Note: the PDK is modified. The flow below ran on ASAP7 with modified .lib files, in which the cells' delays, pin capacitances and power were randomly rescaled. The results are therefore not those of the original ASAP7. The other PDK files (.lef, .gds, wire RC) are unchanged.

===== src/rtl/alu_issue_stage_pkg.sv =====
// Shared opcode constants and FSM state type for the ALU issue stage.
package alu_issue_stage_pkg;

  // Operation codes presented to the ALU bit slices.
  localparam logic [2:0] OP_NONE = 3'b000;
  localparam logic [2:0] OP_AND  = 3'b001;
  localparam logic [2:0] OP_OR   = 3'b010;
  localparam logic [2:0] OP_ADD  = 3'b011;
  localparam logic [2:0] OP_SUB  = 3'b100;
  localparam logic [2:0] OP_NOR  = 3'b101;
  localparam logic [2:0] OP_SLT  = 3'b110;

  // Request opcodes arriving from upstream.
  localparam logic [3:0] CTRL_AND = 4'b0000;
  localparam logic [3:0] CTRL_OR  = 4'b0001;
  localparam logic [3:0] CTRL_ADD = 4'b0010;
  localparam logic [3:0] CTRL_SUB = 4'b0110;
  localparam logic [3:0] CTRL_NOR = 4'b1100;
  localparam logic [3:0] CTRL_SLT = 4'b0111;

  typedef enum logic [1:0] {
    ST_IDLE = 2'd0,
    ST_EXEC = 2'd1,
    ST_DONE = 2'd2
  } state_t;

endpackage


===== src/rtl/alu_ctrl_decode.sv =====
// Combinational translation of a request opcode into ALU slice controls.
module alu_ctrl_decode
  import alu_issue_stage_pkg::*;
(
  input  logic [3:0] aluctrl,
  output logic [2:0] op,
  output logic       ainv,
  output logic       binv,
  output logic       cin,
  output logic       illegal
);

  // Unknown opcodes leave every control at zero and raise the illegal flag.
  always_comb begin
    op      = OP_NONE;
    ainv    = 1'b0;
    binv    = 1'b0;
    cin     = 1'b0;
    illegal = 1'b0;
    case (aluctrl)
      CTRL_AND: op = OP_AND;
      CTRL_OR:  op = OP_OR;
      CTRL_ADD: op = OP_ADD;
      CTRL_SUB: begin
        op   = OP_SUB;
        binv = 1'b1;
        cin  = 1'b1;
      end
      CTRL_NOR: begin
        op   = OP_NOR;
        ainv = 1'b1;
        binv = 1'b1;
      end
      CTRL_SLT: begin
        op   = OP_SLT;
        binv = 1'b1;
        cin  = 1'b1;
      end
      default: illegal = 1'b1;
    endcase
  end

endmodule


===== src/rtl/alu_issue_stage.sv =====
// Issue stage: latches a request, drives the external ALU array for one
// cycle, then holds the captured result until downstream takes it.
module alu_issue_stage
  import alu_issue_stage_pkg::*;
(
  input  logic        clk_i,
  input  logic        rst_n,
  input  logic        req_valid_i,
  output logic        req_ready_o,
  input  logic [31:0] src1_i,
  input  logic [31:0] src2_i,
  input  logic [3:0]  aluctrl_i,
  output logic [31:0] alu_src1_o,
  output logic [31:0] alu_src2_o,
  output logic [2:0]  alu_op_o,
  output logic        alu_ainv_o,
  output logic        alu_binv_o,
  output logic        alu_cin_o,
  input  logic [31:0] alu_result_i,
  input  logic        alu_ovf_i,
  input  logic        alu_cout_i,
  output logic        res_valid_o,
  input  logic        res_ready_i,
  output logic [31:0] result_o,
  output logic        zero_o,
  output logic        ovf_o,
  output logic        cout_o,
  output logic        err_o
);

  state_t state, next_state;
  logic       accept;
  logic       capture;
  logic [2:0] dec_op;
  logic       dec_ainv;
  logic       dec_binv;
  logic       dec_cin;
  logic       dec_illegal;
  logic       illegal_q;
  logic       carry_op;

  alu_ctrl_decode u_decode (
    .aluctrl (aluctrl_i),
    .op      (dec_op),
    .ainv    (dec_ainv),
    .binv    (dec_binv),
    .cin     (dec_cin),
    .illegal (dec_illegal)
  );

  always_ff @(posedge clk_i or negedge rst_n) begin
    if (!rst_n) state <= ST_IDLE;
    else        state <= next_state;
  end

  always_comb begin
    next_state = state;
    accept     = 1'b0;
    capture    = 1'b0;
    case (state)
      ST_IDLE: begin
        if (req_valid_i) begin
          accept     = 1'b1;
          next_state = ST_EXEC;
        end
      end
      ST_EXEC: begin
        capture    = 1'b1;
        next_state = ST_DONE;
      end
      ST_DONE: begin
        if (res_ready_i) next_state = ST_IDLE;
      end
      default: next_state = ST_IDLE;
    endcase
  end

  assign req_ready_o = (state == ST_IDLE);
  assign res_valid_o = (state == ST_DONE);

  // ALU-facing registers change only on accept, so they stay put through DONE.
  always_ff @(posedge clk_i or negedge rst_n) begin
    if (!rst_n) begin
      alu_src1_o <= '0;
      alu_src2_o <= '0;
      alu_op_o   <= OP_NONE;
      alu_ainv_o <= 1'b0;
      alu_binv_o <= 1'b0;
      alu_cin_o  <= 1'b0;
      illegal_q  <= 1'b0;
    end else if (accept) begin
      alu_src1_o <= src1_i;
      alu_src2_o <= src2_i;
      alu_op_o   <= dec_op;
      alu_ainv_o <= dec_ainv;
      alu_binv_o <= dec_binv;
      alu_cin_o  <= dec_cin;
      illegal_q  <= dec_illegal;
    end
  end

  assign carry_op = (alu_op_o == OP_ADD) || (alu_op_o == OP_SUB);

  // Flags from the MSB slice are only meaningful for arithmetic ops.
  always_ff @(posedge clk_i or negedge rst_n) begin
    if (!rst_n) begin
      result_o <= '0;
      zero_o   <= 1'b0;
      ovf_o    <= 1'b0;
      cout_o   <= 1'b0;
      err_o    <= 1'b0;
    end else if (capture) begin
      if (illegal_q) begin
        result_o <= '0;
        zero_o   <= 1'b1;
        ovf_o    <= 1'b0;
        cout_o   <= 1'b0;
        err_o    <= 1'b1;
      end else begin
        result_o <= alu_result_i;
        zero_o   <= (alu_result_i == 32'd0);
        ovf_o    <= carry_op & alu_ovf_i;
        cout_o   <= carry_op & alu_cout_i;
        err_o    <= 1'b0;
      end
    end
  end

endmodule


===== config.mk =====
export PLATFORM = asap7
export DESIGN_NAME = alu_issue_stage
export DESIGN_NICKNAME = d
export VERILOG_FILES = /design/src/rtl/alu_issue_stage_pkg.sv /design/src/rtl/alu_ctrl_decode.sv /design/src/rtl/alu_issue_stage.sv
export SDC_FILE = /design/constraint.sdc
export NUM_CORES = 1
export LEC_CHECK = 0
export ABC_AREA = 0
export BC_NLDM_LIB_FILES = /design/modified/asap7sc7p5t_AO_RVT_FF_nldm_211120.lib /design/modified/asap7sc7p5t_INVBUF_RVT_FF_nldm_220122.lib /design/modified/asap7sc7p5t_OA_RVT_FF_nldm_211120.lib /design/modified/asap7sc7p5t_SIMPLE_RVT_FF_nldm_211120.lib /design/modified/asap7sc7p5t_SEQ_RVT_FF_nldm_220123.lib
export BUFFER_PORTS_ARGS = -buffer_cell BUFx2_ASAP7_75t_R
export CORE_MARGIN = 1
export CORE_UTILIZATION = 54
export CORNER = BC
export CTS_CLUSTER_SIZE = 16
export DETAILED_ROUTE_END_ITERATION = 8
export PLACE_DENSITY = 0.85
export SLEW_MARGIN = 25
export SYNTH_ARGS = -nofsm -noshare
export SYNTH_HDL_FRONTEND = slang
export SYNTH_SLANG_ARGS = --single-unit

===== constraint.sdc =====
# times in ps, capacitances in fF
create_clock -name clk_i -period 320 [get_ports clk_i]
set_input_delay 48 -clock clk_i [delete_from_list [all_inputs] [get_ports clk_i]]
set_output_delay 48 -clock clk_i [all_outputs]
set_load 10 [all_outputs]

===== asap7_excerpts/config.mk =====
# Excerpt of asap7/config.mk
# A value set with ?= is a default, which the design's own settings replace.
export DONT_USE_CELLS          = *x1p*_ASAP7* *xp*_ASAP7*
export DONT_USE_CELLS          += SDF* ICG*
export IO_PLACER_H             ?= M4
export IO_PLACER_V             ?= M5
export PLACE_DENSITY ?= 0.60
export MIN_ROUTING_LAYER       ?= M2
export MIN_CLK_ROUTING_LAYER   ?= M4
export MAX_ROUTING_LAYER       ?= M7

===== asap7_excerpts/tech.lef =====
# Excerpt of asap7/lef/asap7_tech_1x_201209.lef
LAYER M2
  TYPE ROUTING ;
  DIRECTION HORIZONTAL ;
  WIDTH 0.018 ;
  PITCH 0.045 0.036 ;
END M2
LAYER M3
  TYPE ROUTING ;
  DIRECTION VERTICAL ;
  PITCH 0.036 ;
  WIDTH 0.018 ;
END M3
LAYER M4
  TYPE ROUTING ;
  DIRECTION HORIZONTAL ;
  PITCH 0.048 ;
  WIDTH 0.024 ;
END M4
LAYER M5
  TYPE ROUTING ;
  DIRECTION VERTICAL ;
  PITCH 0.048 ;
  WIDTH 0.024 ;
END M5
LAYER M6
  TYPE ROUTING ;
  DIRECTION HORIZONTAL ;
  PITCH 0.064 ;
  WIDTH 0.032 ;
END M6
LAYER M7
  TYPE ROUTING ;
  DIRECTION VERTICAL ;
  PITCH 0.064 ;
  WIDTH 0.032 ;
  TYPE ROUTING ;
  DIRECTION VERTICAL ;
END M7
# Excerpt of asap7/lef/asap7sc7p5t_28_R_1x_220121a.lef
SITE asap7sc7p5t
  CLASS CORE ;
  SIZE 0.054 BY 0.270 ;
END asap7sc7p5t

===== asap7_excerpts/setRC.tcl =====
# Excerpt of asap7/setRC.tcl
# kohm/um and fF/um, for estimates until the routed wires are extracted.
set_layer_rc -layer M2 -resistance 4.62311E-02 -capacitance 1.84542E-01
set_layer_rc -layer M3 -resistance 3.63251E-02 -capacitance 1.53955E-01
set_layer_rc -layer M4 -resistance 2.03083E-02 -capacitance 1.89434E-01
set_layer_rc -layer M5 -resistance 1.93005E-02 -capacitance 1.71593E-01
set_layer_rc -layer M6 -resistance 1.18619E-02 -capacitance 1.76146E-01
set_layer_rc -layer M7 -resistance 1.25311E-02 -capacitance 1.47030E-01
set_wire_rc -signal -resistance 3.23151E-02 -capacitance 1.73323E-01
set_wire_rc -clock -resistance 5.13971E-02 -capacitance 1.44549E-01

===== asap7_excerpts/modified/cells.lib =====
/* modified .lib (not the original values) */
/* Excerpt of the modified library that the flow read. Cells: for some kinds of gate, the type with
   the most instances after synthesis. It also covers part of the worst setup path after layout.
   Some of that path's arcs have their delay table, with only the index points near the path's slews
   and loads. Of an arc's conditions, only those that set its delay on the path are kept. The other
   tables are samples, cut to their first index points. Units and nominal conditions, the same in
   each file, are given once. Other cells, attributes and tables are omitted. */
/* /design/modified/asap7sc7p5t_AO_RVT_FF_nldm_211120.lib (modified) */
library (asap7sc7p5t_AO_RVT_FF_nldm_211120) {
  delay_model : table_lookup;
  capacitive_load_unit (1,ff);
  leakage_power_unit : "1pW";
  time_unit : "1ps";
  voltage_unit : "1V";
  nom_voltage : 0.77;
  lu_table_template (delay_template_7x7_x1) {
    variable_1 : input_net_transition;
    variable_2 : total_output_net_capacitance;
  }
  power_lut_template (power_template_7x7_x1) {
    variable_1 : input_transition_time;
    variable_2 : total_output_net_capacitance;
  }
  cell (AO21x1_ASAP7_75t_R) {
    area : 0.08748;
    leakage_power () {
      value : 66.4322;
    }
    pin (Y) {
      direction : output;
      function : "(A1 * A2) + (B)";
      max_capacitance : 46.08;
      internal_power () {
        related_pin : "B";
        when : "(!A1 * !A2)";
        rise_power (power_template_7x7_x1) {
          index_1 ("5, 10, 20");
          index_2 ("0.72, 1.44, 2.88");
          values ( \
            "0.160686, 0.168246, 0.174801", \
            "0.152971, 0.159191, 0.165977", \
            "0.148453, 0.154092, 0.161258" \
          );
        }
      }
    }
    pin (A1) {
      direction : input;
      capacitance : 0.458806;
    }
    pin (A2) {
      direction : input;
      capacitance : 0.469288;
    }
    pin (B) {
      direction : input;
      capacitance : 0.469503;
    }
  }
  cell (AO22x1_ASAP7_75t_R) {
    area : 0.13122;
    pin (Y) {
      direction : output;
      function : "(A1 * A2) + (B1 * B2)";
      max_capacitance : 46.08;
      timing () {
        related_pin : "A2";
        timing_sense : positive_unate;
        timing_type : combinational;
        when : "(A1 * !B1 * !B2)";
        cell_rise (delay_template_7x7_x1) {
          index_1 ("160, 320");
          index_2 ("0.72, 1.44");
          values ( \
            "49.0206, 52.522", \
            "60.9621, 64.9035" \
          );
        }
      }
    }
    pin (A1) {
      direction : input;
      capacitance : 0.30719;
    }
    pin (A2) {
      direction : input;
      capacitance : 0.333809;
    }
    pin (B1) {
      direction : input;
      capacitance : 0.32522;
    }
    pin (B2) {
      direction : input;
      capacitance : 0.344935;
    }
  }
}
/* /design/modified/asap7sc7p5t_INVBUF_RVT_FF_nldm_220122.lib (modified) */
library (asap7sc7p5t_INVBUF_RVT_FF_nldm_211120) {
  lu_table_template (delay_template_7x7_x1) {
    variable_1 : input_net_transition;
    variable_2 : total_output_net_capacitance;
  }
  cell (BUFx2_ASAP7_75t_R) {
    area : 0.0729;
    leakage_power () {
      value : 63.4944;
    }
    pin (Y) {
      direction : output;
      function : "A";
      max_capacitance : 92.16;
    }
    pin (A) {
      direction : input;
      capacitance : 0.455863;
    }
  }
  cell (BUFx3_ASAP7_75t_R) {
    area : 0.08748;
    pin (Y) {
      direction : output;
      function : "A";
      max_capacitance : 92.16;
      timing () {
        related_pin : "A";
        timing_sense : positive_unate;
        timing_type : combinational;
        cell_rise (delay_template_7x7_x1) {
          index_1 ("20, 40, 80");
          index_2 ("23.04, 46.08");
          values ( \
            "55.3567, 86.7807", \
            "61.0744, 92.5152", \
            "68.6055, 100.053" \
          );
        }
      }
    }
    pin (A) {
      direction : input;
      capacitance : 0.547875;
    }
  }
  cell (INVx1_ASAP7_75t_R) {
    area : 0.04374;
    leakage_power () {
      value : 23.4837;
    }
    pin (Y) {
      direction : output;
      function : "!A";
      max_capacitance : 46.08;
      timing () {
        related_pin : "A";
        timing_sense : negative_unate;
        timing_type : combinational;
        cell_rise (delay_template_7x7_x1) {
          index_1 ("5, 10");
          index_2 ("0.72, 1.44, 2.88");
          values ( \
            "9.31799, 12.861, 19.7989", \
            "11.9697, 15.8781, 22.7846" \
          );
        }
      }
    }
    pin (A) {
      direction : input;
      capacitance : 0.581159;
    }
  }
}
/* /design/modified/asap7sc7p5t_OA_RVT_FF_nldm_211120.lib (modified) */
library (asap7sc7p5t_OA_RVT_FF_nldm_211120) {
  lu_table_template (delay_template_7x7_x1) {
    variable_1 : input_net_transition;
    variable_2 : total_output_net_capacitance;
  }
  cell (OA33x2_ASAP7_75t_R) {
    area : 0.1458;
    leakage_power () {
      value : 98.8646;
    }
    pin (Y) {
      direction : output;
      function : "(A1 * B1) + (A1 * B2) + (A1 * B3) + (A2 * B1) + (A2 * B2) + (A2 * B3) + (A3 * B1) + (A3 * B2) + (A3 * B3)";
      max_capacitance : 92.16;
      timing () {
        related_pin : "A1";
        timing_sense : positive_unate;
        timing_type : combinational;
        cell_rise (delay_template_7x7_x1) {
          index_1 ("5, 10");
          index_2 ("1.44, 2.88, 5.76");
          values ( \
            "24.264, 27.5224, 33.0127", \
            "25.5339, 28.7915, 34.2945" \
          );
        }
      }
    }
    pin (A1) {
      direction : input;
      capacitance : 0.474395;
    }
    pin (A2) {
      direction : input;
      capacitance : 0.450514;
    }
    pin (A3) {
      direction : input;
      capacitance : 0.503104;
    }
    pin (B1) {
      direction : input;
      capacitance : 0.502526;
    }
    pin (B2) {
      direction : input;
      capacitance : 0.486598;
    }
    pin (B3) {
      direction : input;
      capacitance : 0.532085;
    }
  }
}
/* /design/modified/asap7sc7p5t_SIMPLE_RVT_FF_nldm_211120.lib (modified) */
library (asap7sc7p5t_SIMPLE_RVT_FF_nldm_250407) {
  lu_table_template (delay_template_7x7) {
    variable_1 : input_net_transition;
    variable_2 : total_output_net_capacitance;
  }
  power_lut_template (power_template_7x7) {
    variable_1 : input_transition_time;
    variable_2 : total_output_net_capacitance;
  }
  cell (AND2x2_ASAP7_75t_R) {
    area : 0.08748;
    cell_leakage_power : 81.3367;
    leakage_power () {
      value : 81.3367;
    }
    pin (Y) {
      direction : output;
      function : "(A * B)";
      max_capacitance : 92.16;
      internal_power () {
        related_pin : "B";
        rise_power (power_template_7x7) {
          index_1 ("5, 10, 20");
          index_2 ("1.44, 2.88");
          values ( \
            "0.652546, 0.674337", \
            "0.642678, 0.661726", \
            "0.630261, 0.642042" \
          );
        }
      }
    }
    pin (A) {
      direction : input;
      capacitance : 0.492008;
    }
    pin (B) {
      direction : input;
      capacitance : 0.502;
    }
  }
  cell (AND2x4_ASAP7_75t_R) {
    area : 0.1458;
    pin (Y) {
      direction : output;
      function : "(A * B)";
      max_capacitance : 184.32;
      timing () {
        related_pin : "A";
        timing_sense : positive_unate;
        timing_type : combinational;
        cell_fall (delay_template_7x7) {
          index_1 ("20, 40");
          index_2 ("2.88, 5.76");
          values ( \
            "35.8491, 39.9965", \
            "45.3563, 49.6936" \
          );
        }
      }
    }
    pin (A) {
      direction : input;
      capacitance : 0.981612;
    }
    pin (B) {
      direction : input;
      capacitance : 0.945951;
    }
  }
  cell (NAND2x1_ASAP7_75t_R) {
    area : 0.08748;
    cell_leakage_power : 48.9253;
    leakage_power () {
      value : 48.9253;
    }
    pin (Y) {
      direction : output;
      function : "(!A) + (!B)";
      max_capacitance : 46.08;
    }
    pin (A) {
      direction : input;
      capacitance : 1.10056;
    }
    pin (B) {
      direction : input;
      capacitance : 1.10216;
    }
  }
  cell (NAND2x2_ASAP7_75t_R) {
    area : 0.1458;
    pin (Y) {
      direction : output;
      function : "(!A) + (!B)";
      max_capacitance : 92.16;
      timing () {
        related_pin : "B";
        timing_sense : negative_unate;
        timing_type : combinational;
        cell_rise (delay_template_7x7) {
          index_1 ("5, 10, 20");
          index_2 ("1.44, 2.88, 5.76");
          values ( \
            "8.30874, 11.0597, 16.2874", \
            "10.3791, 13.1549, 18.4075", \
            "13.3231, 16.9839, 22.8176" \
          );
        }
      }
    }
    pin (A) {
      direction : input;
      capacitance : 2.14107;
    }
    pin (B) {
      direction : input;
      capacitance : 2.2662;
    }
  }
  cell (NOR2x1_ASAP7_75t_R) {
    area : 0.08748;
    cell_leakage_power : 36.6983;
    leakage_power () {
      value : 36.6983;
    }
    pin (Y) {
      direction : output;
      function : "(!A * !B)";
      max_capacitance : 46.08;
      timing () {
        related_pin : "A";
        timing_sense : negative_unate;
        timing_type : combinational;
        cell_rise (delay_template_7x7) {
          index_1 ("5, 10");
          index_2 ("0.72, 1.44, 2.88");
          values ( \
            "10.7085, 13.6899, 19.5212", \
            "12.632, 15.7086, 21.569" \
          );
        }
      }
    }
    pin (A) {
      direction : input;
      capacitance : 0.827974;
    }
    pin (B) {
      direction : input;
      capacitance : 0.839184;
    }
  }
  cell (OR4x1_ASAP7_75t_R) {
    area : 0.10206;
    cell_leakage_power : 41.657;
    leakage_power () {
      value : 41.657;
    }
    pin (Y) {
      direction : output;
      function : "(A) + (B) + (C) + (D)";
      max_capacitance : 46.08;
      timing () {
        related_pin : "A";
        timing_sense : positive_unate;
        timing_type : combinational;
        cell_rise (delay_template_7x7) {
          index_1 ("5, 10");
          index_2 ("0.72, 1.44, 2.88");
          values ( \
            "11.3781, 13.7274, 18.1332", \
            "13.0038, 15.3559, 19.7747" \
          );
        }
      }
    }
    pin (A) {
      direction : input;
      capacitance : 0.486128;
    }
    pin (B) {
      direction : input;
      capacitance : 0.454097;
    }
    pin (C) {
      direction : input;
      capacitance : 0.453127;
    }
    pin (D) {
      direction : input;
      capacitance : 0.466528;
    }
  }
  cell (TIEHIx1_ASAP7_75t_R) {
    area : 0.04374;
    cell_leakage_power : 0.67458;
    leakage_power () {
      value : 0.67458;
    }
    pin (H) {
      direction : output;
      function : "1";
    }
  }
  cell (XNOR2x2_ASAP7_75t_R) {
    area : 0.16038;
    cell_leakage_power : 97.25;
    leakage_power () {
      value : 97.25;
    }
    pin (Y) {
      direction : output;
      function : "(A * B) + (!A * !B)";
      max_capacitance : 92.16;
      timing () {
        related_pin : "A";
        timing_sense : non_unate;
        timing_type : combinational;
        cell_rise (delay_template_7x7) {
          index_1 ("5, 10, 20");
          index_2 ("1.44, 2.88");
          values ( \
            "28.2, 31.2837", \
            "29.7714, 32.8624", \
            "32.5215, 35.6086" \
          );
        }
      }
    }
    pin (A) {
      direction : input;
      capacitance : 0.85497;
    }
    pin (B) {
      direction : input;
      capacitance : 0.801329;
    }
  }
}
/* /design/modified/asap7sc7p5t_SEQ_RVT_FF_nldm_220123.lib (modified) */
library (asap7sc7p5t_SEQ_RVT_FF_nldm_220123) {
  lu_table_template (delay_template_7x7) {
    variable_1 : input_net_transition;
    variable_2 : total_output_net_capacitance;
  }
  power_lut_template (passive_power_template_7x1) {
    variable_1 : input_transition_time;
  }
  cell (DFFASRHQNx1_ASAP7_75t_R) {
    area : 0.37908;
    leakage_power () {
      value : 152.537;
    }
    pin (QN) {
      direction : output;
      function : "IQN";
      max_capacitance : 46.08;
      timing () {
        related_pin : "CLK";
        timing_sense : non_unate;
        timing_type : rising_edge;
        cell_fall (delay_template_7x7) {
          index_1 ("20, 40");
          index_2 ("2.88, 5.76");
          values ( \
            "55.698, 66.1957", \
            "60.208, 70.7142" \
          );
        }
      }
    }
    pin (CLK) {
      direction : input;
      capacitance : 0.467931;
      internal_power () {
        when : "(!D * !RESETN * !SETN * !QN)";
        rise_power (passive_power_template_7x1) {
          index_1 ("5, 10, 20");
          values ( \
            "0.34788, 0.342846, 0.337971" \
          );
        }
      }
    }
    pin (D) {
      direction : input;
      capacitance : 0.579789;
    }
    pin (RESETN) {
      direction : input;
      capacitance : 0.746705;
    }
    pin (SETN) {
      direction : input;
      capacitance : 1.08295;
    }
    ff (IQN,IQNN) {
      clear : "!SETN";
      clocked_on : "CLK";
      next_state : "!D";
      preset : "!RESETN";
    }
  }
}

(results with the modified .lib)
Use of the excerpt's cells after synthesis
- cells by type (cell type ; number ; area of all instances (µm²)):
    INVx1 ; 110 ; 4.811
    DFFASRHQNx1 ; 108 ; 40.941
    AO21x1 ; 102 ; 8.923
    AND2x2 ; 66 ; 5.774
    BUFx2 ; 20 ; 1.458
    OR4x1 ; 5 ; 0.510
    NOR2x1 ; 4 ; 0.350
    AO22x1 ; 3 ; 0.394
    NAND2x1 ; 2 ; 0.175
    XNOR2x2 ; 1 ; 0.160
    AND2x4 ; 1 ; 0.146
    NAND2x2 ; 1 ; 0.146
    OA33x2 ; 1 ; 0.146
    TIEHIx1 ; 1 ; 0.044
    types not in the excerpt (13) ; 60 ; 6.124
    total ; 485 ; 70.101

Cell delays on the worst setup path of the routed design
Extracted parasitics: loads include the wires, and delays are computed at the effective capacitance, not at the whole load.
- path type: register -> register
- launch clock arrival: 74.3 ps
- arc by arc (cell type ; timing arc ; edges ; input wire delay (ps) ; slew at the input (ps) ; fanout ; output load (fF) ; arc delay (ps)):
    DFFASRHQNx1 ; CLK->QN ; rise->fall ; 0.0 ; 31.9 ; 5 ; 4.18 ; 63.0
    AND2x4 ; A->Y ; fall->fall ; 0.3 ; 37.7 ; 2 ; 2.99 ; 44.4
    NAND2x2 ; B->Y ; fall->rise ; 0.3 ; 15.2 ; 2 ; 3.97 ; 17.2
    BUFx3 ; A->Y ; rise->rise ; 0.2 ; 23.9 ; 70 ; 42.70 ; 62.7
    AO22x1 ; A2->Y ; rise->rise ; 35.0 ; 183.2 ; 1 ; 0.62 ; 50.3
- data arrival time: 347.6 ps
- data required time: 380.5 ps
- setup slack: 32.9 ps

(results with the modified .lib)
==> out/metrics.csv <==
stage;metric;value;unit
global_route;grt_start_max_net_pins;72;
power_and_ir_drop;power;3310;uW
worst_hold_path;hold_path_depth;3;
timing;period_needed;287;ps
detailed_routing;drtIter0Drc;151;
clock_tree;h-tree-depth;3;
floorplanning;rows;41;
synth;synth.top_cell.area_share;58.4;%
timing;drv_slew;0;
synth;synth_flop_cell;DFFASRHQNx1;
worst_hold_path;hold_class;in2reg;
timing;clock_skew;4.64;ps
timing;finalSetupTns;0;ps
detailed_routing;via_per_inst;6.12;
clock_tree;path_clk_slew;35;ps
detailed_routing;remaining_drc_errors;0;
setup_path;worstPathArrival;348;ps
global_route;grt_pass1_vias;5291;
global_route;grt_use_total;10.8;%
placement;place_congestion;0.566;
setup_path;cp-end-kind;flip-flop;
floorplanning;die_y;13.4;um
timing;rsz0062_at_grt;false;
floorplanning;core;126;um2
synth;syn_area;70.1;um2
power_and_ir_drop;p_leak;0.0330;uW
clock_tree;cts_made_buffers;9;
run_status;status;complete, no violations;
placement;io_buffers;213;
job;maxCapViolCount;0;
synth;syn-instance-count;485;
finish;finalNetCount;905;
synth;ys_top_cells_by_count;INVx1, DFFASRHQNx1, AO21x1;
timing;hold_viol_final;0;
power_and_ir_drop;vdd_drop_max;0.0115;V
timing;slew_headroom;41.9;%
finish;syn_to_final_growth;32.3;%
synth;ys_top_cells_by_area;DFFASRHQNx1, AO21x1, AND2x2;
timing;worst_pin_slew;186;ps
synth;synth.most_common_cell;INVx1;
clock_tree;clock_latency;75;ps
detailed_routing;drt-total-wl;1560;um
floorplanning;ios;214;
timing;finalSetupViolCount;0;
detailed_routing;via_count;5424;
synth;yosys_register_bits;108;
clock_tree;cts_tree;done;
floorplanning;die_area;179;um2
setup_path;worstRegToRegCells;4;
finish;diodes;0;
timing;holdWs;8.83;ps
power_and_ir_drop;power-per-cell-area;35700;mW/mm2
global_route;grt_pass1_wl;2500;um
timing;max_freq;3480;MHz
detailed_routing;wl_per_cell;1.76;um
clock_tree;clock_sinks;108;
synth;postSynth.asyncResetShare;100;%
timing;fin_crit_sh;89.7;%
synth;syn_avg_cell_area;0.145;um2
floorplanning;start_util;55.8;%
global_route;grt_overflow;0;
setup_path;cp-start-kind;flip-flop;
synth;synth_cell_types;27;
synth;synth_top_cell_by_area;DFFASRHQNx1;
clock_tree;cts_setup_buffers;0;
synth;ys_warn_count;1;
setup_path;critical_path.max_fanout;70;
setup_path;required;381;ps
synth;yosysSeqAreaShare;58.4;%
placement;hpwl;1200;um
clock_tree;cts_root_buffer;BUFx4;
detailed_routing;firstDrtPassIters;4;
setup_path;path_class;reg2reg;
detailed_routing;ant_nets;0;
finish;drive_gt1_share;39.1;%
clock_tree;clock_path_buffers;2;
floorplanning;die_w;13.4;um
-- metal layers --
layer,routed length (um),GRT usage [%],vias up
M5,113,5.33,0
M2,507,23.6,2760
M4,226,4.50,133
M1,-,-,2024
M7,0,0,-
M3,708,20.4,507
M6,0,0,0
-- cells by family (layout without fill, tap and decap cells) --
group                     Yosys count  after routing  synth area share [%]
DFF                               108            108                  58.4
AOI/OAI and AO/OA                 112            112                  14.5
and+or+nand+nor                   125            125                  16.1
other                               1            108                0.0624
buffers and inverters             138            350                  10.7
xor gates and xnor gates            1              1                 0.229
-- state kept, by name, summed over array words and instances (netlist names) --
signal / flops
zero_o: 1
err_o: 1
cout_o: 1
illegal_q: 1
alu_src2_o: 32
alu_cin_o: 1
result_o: 32
alu_ainv_o: 1
state: 2
ovf_o: 1
alu_op_o: 3
alu_src1_o: 32
-- stage by stage --
stage | util (%) | setup slack [ps] | cells | cell area, um2
global placement | 72.2 | 56.9 | 865 | 90.6
detailed placement | 72.2 | 53.6 | 865 | 90.6
floorplan | - | 67.7 | 592 | 74.8
finish | 73.9 | 32.9 | 886 | 92.8
global route | 73.9 | 22.4 | 886 | 92.8
CTS | 73.9 | 35.9 | 886 | 92.8
-- where the power goes --
group          total (uW)  leakage (uW)  switching, uW  internal, uW
sequential            946       0.00972           74.4           871
clock                 333       0.00103            158           175
combinational        2030        0.0223           1280           746
-- critical path, cell delays in order (launching register included) --
cell,delay [ps]
DFFASRHQNx1,63
AND2x4,44
NAND2x2,17
BUFx3,63
AO22x1,50
-- repair_timing --
item,CTS,global route
gates resized for setup,0,0
setup endpoints to repair,0,0
endpoints found under the hold margin,13,0
hold buffers,5,0
-- path summary, 6_finish.rpt --
path / end / start / slack, ps
worst max-delay path: alu_op_o[1]$_DFFE_PN0P_ / state[1]$_DFFE_PN0P_ / 33
worst min register to register: zero_o$_DFFE_PN0P_ / zero_o$_DFFE_PN0P_ / 43
min in group asynchronous: result_o[20]$_DFFE_PN0P_ / rst_n / 15
max in group asynchronous: alu_src1_o[0]$_DFFE_PN0P_ / rst_n / 259
worst min-delay path: result_o[18]$_DFFE_PN0P_ / alu_result_i[18] / 9
worst max register to register: alu_op_o[1]$_DFFE_PN0P_ / state[1]$_DFFE_PN0P_ / 33
-- cells in the final DEF (no fill, tap or decap), drive strengths merged, types with 3 or more instances in the layout --
cell       synthesis  final
AO21             103    103
OR5                4      4
TIEHI              1    108
AND3              40     40
OR4                5      5
BUF               27    234
INV              111    116
NOR2               4      4
DFFASRHQN        108    108
AO22               3      3
AND2              67     67
NAND2              3      3
-- cell type report --
cell class                      instances  area [um2]
Timing Repair Buffer                  223        16.4
Inverter                              111        4.93
Multi-Input combinational cell        238        21.6
Tap cell                               82        2.39
Clock buffer                           11        1.34
Clock inverter                          5       0.437
Tie cell                              108        4.72
Fill cell                             649        32.8
Sequential cell                       108        40.9
Power figures use the tool's default switching activity.
